File: config.mk
export PLATFORM = asap7
export DESIGN_NAME = gpio_event_bridge
export DESIGN_NICKNAME = d
export VERILOG_FILES = /design/src/rtl/gpio_event_bridge_pkg.sv /design/src/rtl/gpio_bridge_fifo.sv /design/src/rtl/gpio_event_bridge.sv
export SDC_FILE = /design/constraint.sdc
export NUM_CORES = 1
export LEC_CHECK = 0
export ABC_AREA = 1
export BUFFER_PORTS_ARGS = -buffer_cell BUFx2_ASAP7_75t_R
export CAP_MARGIN = 10
export CORE_MARGIN = 1
export CORE_UTILIZATION = 50
export CORNER = BC
export DETAILED_ROUTE_END_ITERATION = 7
export GPL_TIMING_DRIVEN = 0
export HOLD_SLACK_MARGIN = 10.0
export PLACE_DENSITY = 0.67
export SLEW_MARGIN = 20
export SYNTH_ARGS = -nofsm -noshare
export SYNTH_HDL_FRONTEND = slang
export SYNTH_SLANG_ARGS = --single-unit
export TNS_END_PERCENT = 30
File: constraint.sdc
# times in ps, capacitances in fF
create_clock -name aclk -period 605 [get_ports aclk]
set_input_delay 121 -clock aclk [delete_from_list [all_inputs] [get_ports aclk]]
set_output_delay 121 -clock aclk [all_outputs]
set_load 2 [all_outputs]
File: src/rtl/gpio_event_bridge_pkg.sv
// gpio_event_bridge_pkg: shared constants and width helpers for the GPIO event bridge
package gpio_event_bridge_pkg;
   localparam logic [15:0] COALESCE_MAX = 16'hFFFF;
   function automatic int clog2(input int v);
      int r;
      r = 0;
      for (int i = 0; i < 31; i++) if ((1 << i) < v) r = i + 1;
      return r;
   endfunction
   function automatic int ch_bits(input int ch);
      return (ch > 1) ? clog2(ch) : 1;
   endfunction
endpackage

File: src/rtl/gpio_bridge_fifo.sv
// gpio_bridge_fifo: synchronous first-word-fall-through FIFO for change events
module gpio_bridge_fifo
   import gpio_event_bridge_pkg::*;
#(
   parameter int DATA_WIDTH = 8,
   parameter int DEPTH      = 4
) (
   input  logic                  aclk,
   input  logic                  arstn,
   input  logic                  wr_en,
   input  logic [DATA_WIDTH-1:0] din,
   output logic                  full,
   input  logic                  rd_en,
   output logic                  empty,
   output logic [DATA_WIDTH-1:0] dout
);
   localparam int AW = clog2(DEPTH);
   logic [DATA_WIDTH-1:0] r_mem [DEPTH];
   logic [AW:0]           r_wr_ptr, r_rd_ptr;
   assign empty = r_wr_ptr == r_rd_ptr;
   assign full  = (r_wr_ptr[AW] != r_rd_ptr[AW]) && (r_wr_ptr[AW-1:0] == r_rd_ptr[AW-1:0]);
   assign dout  = r_mem[r_rd_ptr[AW-1:0]];
   // Pointer update; the extra MSB distinguishes full from empty
   always_ff @(posedge aclk or negedge arstn) begin
      if (!arstn) begin
         r_wr_ptr <= '0;
         r_rd_ptr <= '0;
      end else begin
         if (wr_en && !full) r_wr_ptr <= r_wr_ptr + 1'b1;
         if (rd_en && !empty) r_rd_ptr <= r_rd_ptr + 1'b1;
      end
   end
   // Storage array, no reset needed since contents are qualified by the pointers
   always_ff @(posedge aclk) begin
      if (wr_en && !full) r_mem[r_wr_ptr[AW-1:0]] <= din;
   end
endmodule

File: src/rtl/gpio_event_bridge.sv
// gpio_event_bridge: GPIO change detector to AXI-Stream events, plus stream-driven GPIO read registers
module gpio_event_bridge
   import gpio_event_bridge_pkg::*;
#(
   parameter int WIDTH       = 32,
   parameter int CHANNELS    = 2,
   parameter int FIFO_DEPTH  = 16,
   parameter int POLL_CYCLES = 0,
   localparam int CH_BITS    = ch_bits(CHANNELS)
) (
   input  logic                      aclk,
   input  logic                      arstn,
   input  logic [CHANNELS*WIDTH-1:0] gpio_write,
   output logic [CHANNELS*WIDTH-1:0] gpio_read,
   output logic [WIDTH-1:0]          m_tdata,
   output logic [CH_BITS-1:0]        m_tuser,
   output logic                      m_tvalid,
   input  logic                      m_tready,
   input  logic [WIDTH-1:0]          s_tdata,
   input  logic [CH_BITS-1:0]        s_tuser,
   input  logic                      s_tvalid,
   output logic                      s_tready,
   output logic [15:0]               coalesce_count,
   output logic                      bad_chan
);
   logic [WIDTH-1:0]          r_gpio_q [CHANNELS];
   logic [WIDTH-1:0]          r_sent   [CHANNELS];
   logic [CHANNELS-1:0]       r_force, w_pending, w_changed;
   logic [CH_BITS-1:0]        r_ptr, w_grant, w_next_ptr;
   logic [31:0]               r_poll_cnt;
   logic [15:0]               r_coal;
   logic [CHANNELS*WIDTH-1:0] r_gpio_read;
   logic                      r_bad;
   logic [4:0]                w_coal_inc;
   logic                      w_found, w_push, w_full, w_empty, w_poll_tc;
   assign w_poll_tc      = (POLL_CYCLES > 0) && (r_poll_cnt == 32'(POLL_CYCLES - 1));
   assign w_push         = w_found && !w_full;
   assign w_next_ptr     = (w_grant == CH_BITS'(CHANNELS - 1)) ? '0 : w_grant + 1'b1;
   assign m_tvalid       = !w_empty;
   assign s_tready       = 1'b1;
   assign gpio_read      = r_gpio_read;
   assign coalesce_count = r_coal;
   assign bad_chan       = r_bad;
   // Pending flags, upcoming input changes and the number of changes that overwrite an unsent value
   always_comb begin
      w_coal_inc = '0;
      for (int c = 0; c < CHANNELS; c++) begin
         w_pending[c] = (r_gpio_q[c] != r_sent[c]) || r_force[c];
         w_changed[c] = gpio_write[c*WIDTH +: WIDTH] != r_gpio_q[c];
         w_coal_inc   = w_coal_inc + 5'(w_changed[c] && w_pending[c] && !(w_push && w_grant == CH_BITS'(c)));
      end
   end
   // Round-robin pick: the lowest offset from the pointer wins, so scan from the far end
   always_comb begin
      w_found = 1'b0;
      w_grant = r_ptr;
      for (int i = CHANNELS - 1; i >= 0; i--) begin
         if (w_pending[(int'(r_ptr) + i) % CHANNELS]) begin
            w_found = 1'b1;
            w_grant = CH_BITS'((int'(r_ptr) + i) % CHANNELS);
         end
      end
   end
   // Input register, last-sent values, poll forces and arbiter pointer
   always_ff @(posedge aclk or negedge arstn) begin
      if (!arstn) begin
         for (int c = 0; c < CHANNELS; c++) begin
            r_gpio_q[c] <= '0;
            r_sent[c]   <= '0;
         end
         r_force <= '0;
         r_ptr   <= '0;
      end else begin
         for (int c = 0; c < CHANNELS; c++) begin
            r_gpio_q[c] <= gpio_write[c*WIDTH +: WIDTH];
            if (w_push && w_grant == CH_BITS'(c)) r_sent[c] <= r_gpio_q[c];
            r_force[c] <= w_poll_tc || (r_force[c] && !(w_push && w_grant == CH_BITS'(c)));
         end
         if (w_push) r_ptr <= w_next_ptr;
      end
   end
   // Free-running poll counter, parked at zero when polling is disabled
   always_ff @(posedge aclk or negedge arstn) begin
      if (!arstn) r_poll_cnt <= '0;
      else r_poll_cnt <= (POLL_CYCLES == 0 || w_poll_tc) ? '0 : r_poll_cnt + 1'b1;
   end
   // Saturating count of overwritten pending values
   always_ff @(posedge aclk or negedge arstn) begin
      if (!arstn) r_coal <= '0;
      else r_coal <= (17'(r_coal) + 17'(w_coal_inc) > 17'(COALESCE_MAX)) ? COALESCE_MAX : r_coal + 16'(w_coal_inc);
   end
   // Read-update sink: valid channels load gpio_read, out-of-range channels set the sticky error
   always_ff @(posedge aclk or negedge arstn) begin
      if (!arstn) begin
         r_gpio_read <= '0;
         r_bad       <= 1'b0;
      end else begin
         for (int c = 0; c < CHANNELS; c++)
            if (s_tvalid && s_tuser == CH_BITS'(c)) r_gpio_read[c*WIDTH +: WIDTH] <= s_tdata;
         if (s_tvalid && 32'(s_tuser) >= 32'(CHANNELS)) r_bad <= 1'b1;
      end
   end
   gpio_bridge_fifo #(.DATA_WIDTH(CH_BITS + WIDTH), .DEPTH(FIFO_DEPTH)) u_fifo (
      .aclk  (aclk),
      .arstn (arstn),
      .wr_en (w_push),
      .din   ({w_grant, r_gpio_q[w_grant]}),
      .full  (w_full),
      .rd_en (m_tvalid && m_tready),
      .empty (w_empty),
      .dout  ({m_tuser, m_tdata})
   );
endmodule

# --- After elaboration in Yosys (flattened, before gate mapping) ---
# Memories as Yosys holds them, arrays and structs flattened.
# Index checks and enable logic that the tools add are counted.
word_totals:
  regBits: 221
  latchBits: 0
  ramBits: 528
  mem_bits_ro: 0
  in_bits: 101
  out_inout_bits: 116
  wordCells: 71
  mem_count: 1
classes:
  addsub: 7
  n_mul: 0
  div_mod_pow: 0
  order_cmp: 4
  n_eq_ne: 7
  shifts: 0
  muxes: 16
  n_bitwise: 4
  reduce_logical: 21
memory_table:
  columns: ["name", "words", "word_bits", "rd", "rd_ports_with_merged_regs", "wr", "line", "text"]
  rows:
  - ["u_fifo.r_mem", 16, 33, 1, 0, 1, "gpio_bridge_fifo.sv:18", "logic [DATA_WIDTH-1:0] r_mem [DEPTH];"]
op_table:
  columns: ["cell", "n"]
  rows:
  - ["inequality test 32 bit", 4]
  - ["two-way mux 32 bit", 3]
  - ["adder 16 x 2 -> 17 bit", 1]
  - ["> comparator 17 x 16 -> 1 bit (second input constant)", 1]
  - ["adder 16 x 2 -> 16 bit", 1]
  - ["two-way mux 16 bit", 1]
  - ["logical AND 1 bit", 15]
  - ["two-way mux 1 bit", 12]
  - ["adder 5 x 1 -> 5 bit (second input constant)", 2]
  - ["equality test 5 bit", 1]
  - ["equality test 4 bit", 1]
  - ["zero test 1 bit", 4]
  - ["< comparator 2 x 3 -> 1 bit (second input constant)", 1]
  - ["adder 1 bit (second input constant)", 2]
  - ["adder 1 x 1 -> 2 bit", 1]
  - [">= comparator 2 bit (second input constant)", 1]
  - ["logical OR 1 bit", 2]
  - ["< comparator 1 x 2 -> 1 bit (second input constant)", 1]
  - ["NOT 1 bit", 2]
  - ["NOT 1 -> 2 bit", 1]
  - ["AND 1 bit (first input constant)", 1]
  - ["inequality test 1 bit", 1]

# --- Longest topological paths before layout ---
# Gate-level depths: netlist (run 1).
logic_depth:
  ltp_word: 15
  ltp_mapped: 23
  depth_no_buf: 20

# --- Modules after synthesis ---
# From an unflattened synthesis (run 1), not the netlist that was laid out.
unflattened:
  hier_cells: 4965
  area_unflattened_um2: 661.524
by_module_without_submodules:
  columns: ["mod", "n_inst", "cells_each", "area_per_inst_um2", "seq_area_each_um2"]
  rows:
  - ["gpio_bridge_fifo", 1, 3806, 490.034, 157.756]
  - ["gpio_event_bridge", 1, 1159, 171.490, 79.986]

# --- Worst setup path after synthesis (run 1) ---
# Ideal clock, no wire load.
synth_path:
  kind: "reg2reg"
  from: "reg r_gpio_q[57] in the netlist's numbering"
  to: "reg r_coal[10] (netlist: coalesce_count[10])"
  setup_ps: 15.0
  arrival_ps: 455.1
  required_ps: 590.0
  setup_slack_ps: 134.8
  stages_incl_launch_ff: 22
  n_path_buf: 3
  period_less_slack_ps: 470.2
  cell_sequence: "DFFASRHQNx1 -> XOR2x2 -> NOR2x1 -> NAND3x1 -> NOR2x1 -> NAND2x1 -> NOR2x1 -> AOI21x1 -> BUFx3 -> NOR2x1 -> BUFx2 -> BUFx3 -> AO21x1 -> FAx1 -> INVx1 -> NOR2x1 -> AND3x1 -> NAND2x1 -> NOR2x1 -> AND5x1 -> XOR2x2 -> NAND2x1"
synth_via:
  elab_chain_cells: 15
  word_cells_on_any_way: 26
  classes_between: "add/sub (3); order compare (1); eq/ne (2); mux (10); bitwise (1); reduce/logical (9)"
synth_lines:
  columns: ["element", "line", "text"]
  rows:
  - ["start: declaration", "gpio_event_bridge.sv:26", "logic [WIDTH-1:0] r_gpio_q [CHANNELS];"]
  - ["start signal: indexed assignment", "gpio_event_bridge.sv:75", "r_gpio_q[c] <= gpio_write[c*WIDTH +: WIDTH];"]
  - ["inequality test 32 bit", "gpio_event_bridge.sv:48", "w_pending[c] = (r_gpio_q[c] != r_sent[c]) || r_force[c];"]
  - ["logical OR 1 bit", "gpio_event_bridge.sv:48", null]
  - ["two-way mux 1 bit (implied by the code) (3 in a row)", "gpio_event_bridge.sv:58", "if (w_pending[(int'(r_ptr) + i) % CHANNELS]) begin"]
  - ["two-way mux 1 bit (2 in a row)", "gpio_event_bridge.sv:58", null]
  - ["logical AND 1 bit or NOT 1 bit (tied branches)", "gpio_event_bridge.sv:37, gpio_event_bridge.sv:50", null]
  - ["logical AND 1 bit", "gpio_event_bridge.sv:50", "w_coal_inc = w_coal_inc + 5'(w_changed[c] && w_pending[c] && !(w_push && w_grant == CH_BITS'(c)));"]
  - ["zero test 1 bit", "gpio_event_bridge.sv:50", null]
  - ["logical AND 1 bit", "gpio_event_bridge.sv:50", null]
  - ["adder 1 x 1 -> 2 bit (*)", "gpio_event_bridge.sv:50", null]
  - ["adder 16 x 2 -> 17 bit", "gpio_event_bridge.sv:90", "else r_coal <= (17'(r_coal) + 17'(w_coal_inc) > 17'(COALESCE_MAX)) ? COALESCE_MAX : r_coal + 16'(w_coal_inc);"]
  - ["> comparator 17 x 16 -> 1 bit", "gpio_event_bridge.sv:90", null]
  - ["two-way mux 16 bit (*)", "gpio_event_bridge.sv:90", null]
  - ["end signal: assignment", "gpio_event_bridge.sv:90", null]
  - ["end: declaration", "gpio_event_bridge.sv:31", "logic [15:0] r_coal;"]
# Mark *: on every way between the ends. The rest lies on a longest branch, timed or not. The select of a mux whose other input is x is not followed.
# A chain may end at the register's enable or synchronous reset.

# --- Worst setup path in the final report (run 1) ---
layout_path:
  from: "reg u_fifo.r_rd_ptr[0]"
  to: "out m_tdata[13]"
layout_via:
  elab_chain_cells: 1
layout_lines:
  columns: ["element", "line", "text"]
  rows:
  - ["start: declaration", "gpio_bridge_fifo.sv:19", "logic [AW:0] r_wr_ptr, r_rd_ptr;"]
  - ["start signal: assignment", "gpio_bridge_fifo.sv:30", "if (rd_en && !empty) r_rd_ptr <= r_rd_ptr + 1'b1;"]
  - ["memory read (16 x 33 bit)", null, null]
  - ["end: declaration", "gpio_event_bridge.sv:15", "output logic [WIDTH-1:0] m_tdata,"]
# No other way between the ends.

==> reports/results.txt, run 1 <==
Status: complete, no violations
Top Ports: 217
ANT cells: 0
Die Ht: 35.8 um
Pwr dens: 18900 mW/mm^2
Number of global-route vias before repair: 34.1k
Max Slew Vio Count: 0
Syn Inst Count: 4215
CP arrival: 428 ps
Core ar.: 0.00113 mm^2
# resized after CTS: 0
Hold-fix buffers, CTS: 0
Max-cap violations: 0
Seq/Total Area, Yosys: 0.416
Total GRT Usage: 0.130
Sink Count: 749
Area leader, netlist: DFFHQNx1
Largest net degree at the start of global routing: 79
R2R depth: 21
Crit-path max FO: 10
First-pass GRT wire length: 20.4 mm
Pleak: 331 nW
FP Rows: 124
Detail Route Antenna Nets: 0
Synth Flop Type: DFFHQNx1
DRC: 0
Clock skew: 10.6 ps
Placer congestion estimate: 0.605
Mean Syn Cell Area: 0.136 um^2
CP endpoint kind: output pin
Worst path required time: 484 ps
Worst-path clk slew: 16 ps
WHS: 38.6 ps
Clock Latency Late Sink: 80 ps
Wirelength, routed: 14.0 mm
DR pass1 iterations: 6
WL/cell: 2.79 um
Synth top area cells: DFFHQNx1 (27%), AOI21x1 (18%), DFFASRHQNx1 (15%)
Die Width: 35.8 um
Iteration-0 DRC Markers: 740
Vias per cell: 7.70
Finish-stage setup viols: 0
Top cell type's share of synthesized area: 0.269
F_max: 1.82 GHz
Yosys warning count: 1
R2R Path End: coalesce_count[10]
Sequential Area: 238 um^2
Num CTS Buffers: 41
Minimum clock period: 549 ps
Worst slew margin: 0.397
H-Tree Level Count: 2
Seq cells post-synth: 749
Reg2reg setup slack: 61 ps
Root Buffer: BUFx8
TNS Setup: 0 ps
Crit share post-route: 0.907
CTS tree: done
Fillers: 6055
HPWL after DPL: 11.0 mm
Multi-input gate area: 280 um^2
Worst r2r src: r_gpio_q[59]
Area Growth Syn to Fin: 9.32%
Final Hold Vio Count: 0
Most frequent cell after synthesis: AOI21x1
Port bufs: 214
Maximum vdd drop: 0.00594 V
Fraction of layout cells with a size suffix above 1: 0.248
Unrepaired setup endpoints after global routing: false
Setup CP Type: flop to output pin
Slew @ Worst Pin: 193 ps
Die Footprint: 0.00128 mm^2
Asr flop ratio synth: 0.295
Post-synth cell types: 39
Synth cell count leaders: AOI21x1 (902), INVx1 (553), DFFHQNx1 (528)
Worst Setup SP: u_fifo.r_rd_ptr[0]
Mapped Area: 572 um^2
Worst Hold Class: primary input to async pin
Vias: 38.8k
Layout Nets: 4797
Initial Utilization: 0.506
Clock buffer depth: 3
Worst Setup Start Kind: flop
Postcts setup bufs: 0
GRT Residual Overflow: 0
-- final cells by class --
cell class,count,area share
timing repair buffer,216,0.0261
clock buffer,61,0.0265
inverter,557,0.0391
sequential,749,0.380
tie,223,0.0156
buffer,329,0.0473
multi-input combinational,2578,0.448
tap,311,0.0145
clock inverter,13,0.00259
-- metrics by stage --
stage	utilization	cells	cell area, um^2	worst slack (ps)	total power, W
4_1_cts	0.553	5037	625	61.5	0.0118
2_1_floorplan	-	4436	581	135	0.00924
3_3_place_gp	0.536	4961	606	68.8	0.0103
6_report	0.553	5037	625	56.0	0.0118
5_1_grt	0.553	5037	625	43.3	0.0122
3_5_place_dp	0.537	4963	607	68.9	0.0103
-- cells by family (layout without fill, tap and decap cells) --
group	count (synthesis)	in the layout	share of synthesized area
DFF	749	749	0.416
other	2	223	0.000153
adders and majority gates	1	1	0.000357
and+or+nand+nor	771	771	0.131
AOI/OAI and AO/OA	1654	1654	0.316
xor gates and xnor gates	152	152	0.0427
buffers and inverters	886	1176	0.0945
-- power breakdown --
group / internal, W / switching (W)
Sequential: 0.00326 / 0.000443
Combinational: 0.00266 / 0.00396
Clock: 0.000789 / 0.000697
-- critical path, stage by stage, from the launching register on --
cell         delay [ps]
DFFASRHQNx1          39
BUFx2                25
INVx1                30
NOR2x1               39
INVx1                33
BUFx2                36
BUFx2                37
OA221x2              34
AO21x1               16
AO21x1               18
NAND2x1              16
BUFx2                20
-- layer usage --
layer | vias up | wire length [um] | track usage
M1 | 14475 | - | -
M2 | 22139 | 5270 | 0.297
M3 | 1937 | 7230 | 0.283
M4 | 225 | 1200 | 0.0284
M5 | 4 | 337 | 0.0218
M6 | 2 | 3 | 0
M7 | - | 2 | 0
-- layout by cell type, fill, tap and decap left out, types with 56 or more instances in the layout --
cell type | synthesis | layout
OAI21x1 | 79 | 79
XOR2x2 | 86 | 86
OA211x2 | 110 | 110
OA21x2 | 56 | 56
AO21x1 | 484 | 484
BUFx2 | 203 | 418
AOI21x1 | 902 | 902
NAND2x1 | 297 | 297
TIEHIx1 | 1 | 222
XNOR2x2 | 65 | 65
DFFASRHQNx1 | 221 | 221
DFFHQNx1 | 528 | 528
AND2x2 | 150 | 150
INVx1 | 553 | 553
NOR2x1 | 147 | 147
-- state kept, by name, summed over array words and instances, names as in the netlist --
register and flops:
r_force 2, u_fifo.r_wr_ptr 5, u_fifo.r_mem 528, r_gpio_q 64, u_fifo.r_rd_ptr 5, r_sent 64
gpio_read 64, coalesce_count 16, r_ptr 1
-- worst max-delay path by stage --
stage	end	slack (ps)	cells after the start
finish	m_tdata[13]	56	11
global route	coalesce_count[10]	43	21
CTS	m_tdata[13]	61	11
detailed placement	coalesce_count[10]	69	21
global placement	coalesce_count[10]	69	21
floorplan	coalesce_count[10]	135	21
Power figures use the tool's default switching activity.
==> run 2: changes to the inputs <==
--- a/config.mk
+++ b/config.mk
@@ -5,7 +5,6 @@
 export SDC_FILE = /design/constraint.sdc
 export NUM_CORES = 1
 export LEC_CHECK = 0
-export ABC_AREA = 1
 export BUFFER_PORTS_ARGS = -buffer_cell BUFx2_ASAP7_75t_R
 export CAP_MARGIN = 10
 export CORE_MARGIN = 1
==> reports/results.txt, run 2 <==
Status: complete, no violations
Max Slew Vio Count: 0
CTS tree: done
Mean Syn Cell Area: 0.135 um^2
Most common cell after layout, fill and taps aside: NAND2x1
Worst path required time: 677 ps
Detail Route Antenna Nets: 0
Cell family with most CP delay: simple AND/OR/NAND/NOR gates
Slew @ Worst Pin: 174 ps
R2R Path End: coalesce_count[14]
Most frequent cell after synthesis: NAND2x1
Fillers: 5661
CP Cell Sequence: XOR2x2 > OR4x1 > OR5x1 > OR3x1 > OA211x2 > BUFx3 > OAI21x1 > BUFx6f > NOR2x2 > OR3x1 > FAx1 > INVx1 > OR4x1 > OR4x1 > OR2x2 > OR4x1 > OR2x2 > OR3x1 > AND2x2
Compound-gate portion of the synthesized area: 0.266
Crit share post-route: 0.905
Reg2reg setup slack: 57 ps
Hold Path End: coalesce_count[15]
Top Ports: 217
Synth cell count leaders: NAND2x1 (645), OA21x2 (628), DFFHQNx1 (528)
Hold-fix buffers, CTS: 0
Root Buffer: BUFx8
Placed Area: 562 um^2
First-pass GRT wire length: 19.3 mm
Synth Flop Type: DFFHQNx1
Pwr dens: 19000 mW/mm^2
Num CTS Buffers: 41
Vias per cell: 7.76
Iteration-0 DRC Markers: 781
Largest net degree at the start of global routing: 71
Worst r2r src: r_gpio_q[48]
GRT Residual Overflow: 0
Most frequent cells in the layout: NAND2x1 (645), OA21x2 (628), DFFHQNx1 (528)
Syn Inst Count: 3915
Finished Cell Area: 580 um^2
Worst slew margin: 0.457
Worst-path clk slew: 14 ps
Number of flip-flops under the largest register name: 528
Hold path depth: 1
Adder and majority gate portion of the synthesized area: 0.000387
Synth top area cells: DFFHQNx1 (29%), DFFASRHQNx1 (16%), OA21x2 (12%)
Die Width: 34.5 um
Final Hold Vio Count: 0
Total GRT Usage: 0.131
Slowest CP cell: DFFASRHQNx1
Post-synth cell types: 41
Maximum vdd drop: 0.00935 V
CP endpoint kind: flop
Minimum clock period: 548 ps
R2R depth: 19
Die Ht: 34.5 um
Clock buffer depth: 3
Mapped Area: 527 um^2
XOR/XNOR Fraction of Synth Area: 0.0341
Hold Crit Start: coalesce_count[15]
CP arrival: 620 ps
DRC: 0
Core ar.: 0.00104 mm^2
Worst Hold Class: flop to flop
Port bufs: 214
Largest stage delay, worst path: 59 ps
Finished Layout Cells: 4724
Most used cell, CP: OR4x1
Setup CP Type: flop to flop
Placer congestion estimate: 0.621
Unrepaired setup endpoints after global routing: false
Initial Utilization: 0.506
Clock Latency Late Sink: 79 ps
WP buf/inv: 3
Vias: 36.6k
Layout Nets: 4498
Finish-stage setup viols: 0
Wirelength, routed: 13.2 mm
DR pass1 iterations: 4
Seq cells post-synth: 749
Pleak: 331 nW
# resized after CTS: 0
DRT M2 WL: 5.05 mm
M4 wire length: 1.37 mm
Top cell type's share of synthesized area: 0.292
Clock skew: 9.98 ps
F_max: 1.83 GHz
FP Rows: 119
Post-Place Cells: 4651
Worst Setup Start Kind: flop
TNS Setup: 0 ps
Worst Setup SP: r_gpio_q[48]
ANT cells: 0
Crit-path max FO: 10
Number of global-route vias before repair: 32.5k
Die Footprint: 0.00119 mm^2
M3 wire len: 6.48 mm
Main combinational cell family by area after synthesis: compound AO/OA/AOI/OAI gates
H-Tree Level Count: 2
Max-cap violations: 0
HPWL after DPL: 10.1 mm
Asr flop ratio synth: 0.295
Area leader, netlist: DFFHQNx1
Area Growth Syn to Fin: 10.0%
Yosys warning count: 1
Fraction of layout cells with a size suffix above 1: 0.384
Sink Count: 749
WL/cell: 2.80 um
Seq/Total Area, Yosys: 0.451
Simple-gate share of the synthesized area: 0.166
Postcts setup bufs: 0
[run 2: cell count changes after synthesis, moves of 94 or more]
cell	delta
AND2x2	-140
OR3x1	+94
AO21x1	-210
OA211x2	+142
NAND2x1	+348
AOI21x1	-852
INVx1	-157
OA21x2	+572
[run 2: worst max-delay path by stage]
| stage | end | slack [ps] | cells past startpoint |
|---|---|---|---|
| after floorplan | coalesce_count[14] | 105 | 19 |
| after detailed placement | coalesce_count[14] | 67 | 19 |
| after global placement | coalesce_count[14] | 66 | 19 |
| after CTS | coalesce_count[14] | 60 | 19 |
| after global routing | coalesce_count[14] | 44 | 19 |
| final | coalesce_count[14] | 57 | 19 |
[run 2: cells by family (layout without fill, tap and decap cells)]
group           Yosys count  count (layout)
other cells               2             223
flops                   749             749
buf+inv                 727            1017
xor+xnor                112             112
fa+ha+maj                 1               1
simple gates            984             984
compound gates         1340            1340
[run 2: metrics by stage]
step / hold WS, ps / utilization / setup slack, ps / total power, W
global route: 35.1 / 0.557 / 44.5 / 0.0113
global placement: 39.5 / 0.539 / 66.4 / 0.00954
CTS: 34.8 / 0.557 / 60.3 / 0.0110
finish: 40.1 / 0.557 / 57.2 / 0.0110
floorplan: 38.3 / - / 105 / 0.00863
detailed placement: 40.0 / 0.540 / 67.1 / 0.00956
[run 2: layer usage]
metal | vias to the layer above | share of wire | track usage
M1 | 13681 | - | -
M4 | 221 | 0.10 | 0.0366
M6 | 0 | 0 | 0
M2 | 20633 | 0.38 | 0.307
M5 | 0 | 0.025 | 0.0238
M7 | - | 0 | 0
M3 | 2113 | 0.49 | 0.270
[run 2: area by class of cell]
type | count | area [um^2] | share of cell area
Buffer | 331 | 25.8 | 0.0445
Clock buffer | 65 | 16.9 | 0.0292
Clock inverter | 8 | 1.02 | 0.00176
Inverter | 396 | 17.3 | 0.0299
Multi-Input combinational cell | 2437 | 246 | 0.424
Sequential cell | 749 | 238 | 0.410
Tap cell | 298 | 8.69 | 0.0150
Tie cell | 223 | 9.75 | 0.0168
Timing Repair Buffer | 217 | 16.6 | 0.0287
[run 2: where the power goes]
part	leakage [nW]	total [W]	internal (W)	switching (W)
Combinational	211	0.00572	0.00296	0.00276
Sequential	102	0.00382	0.00325	0.000569
Clock	17.3	0.00148	0.000793	0.000686
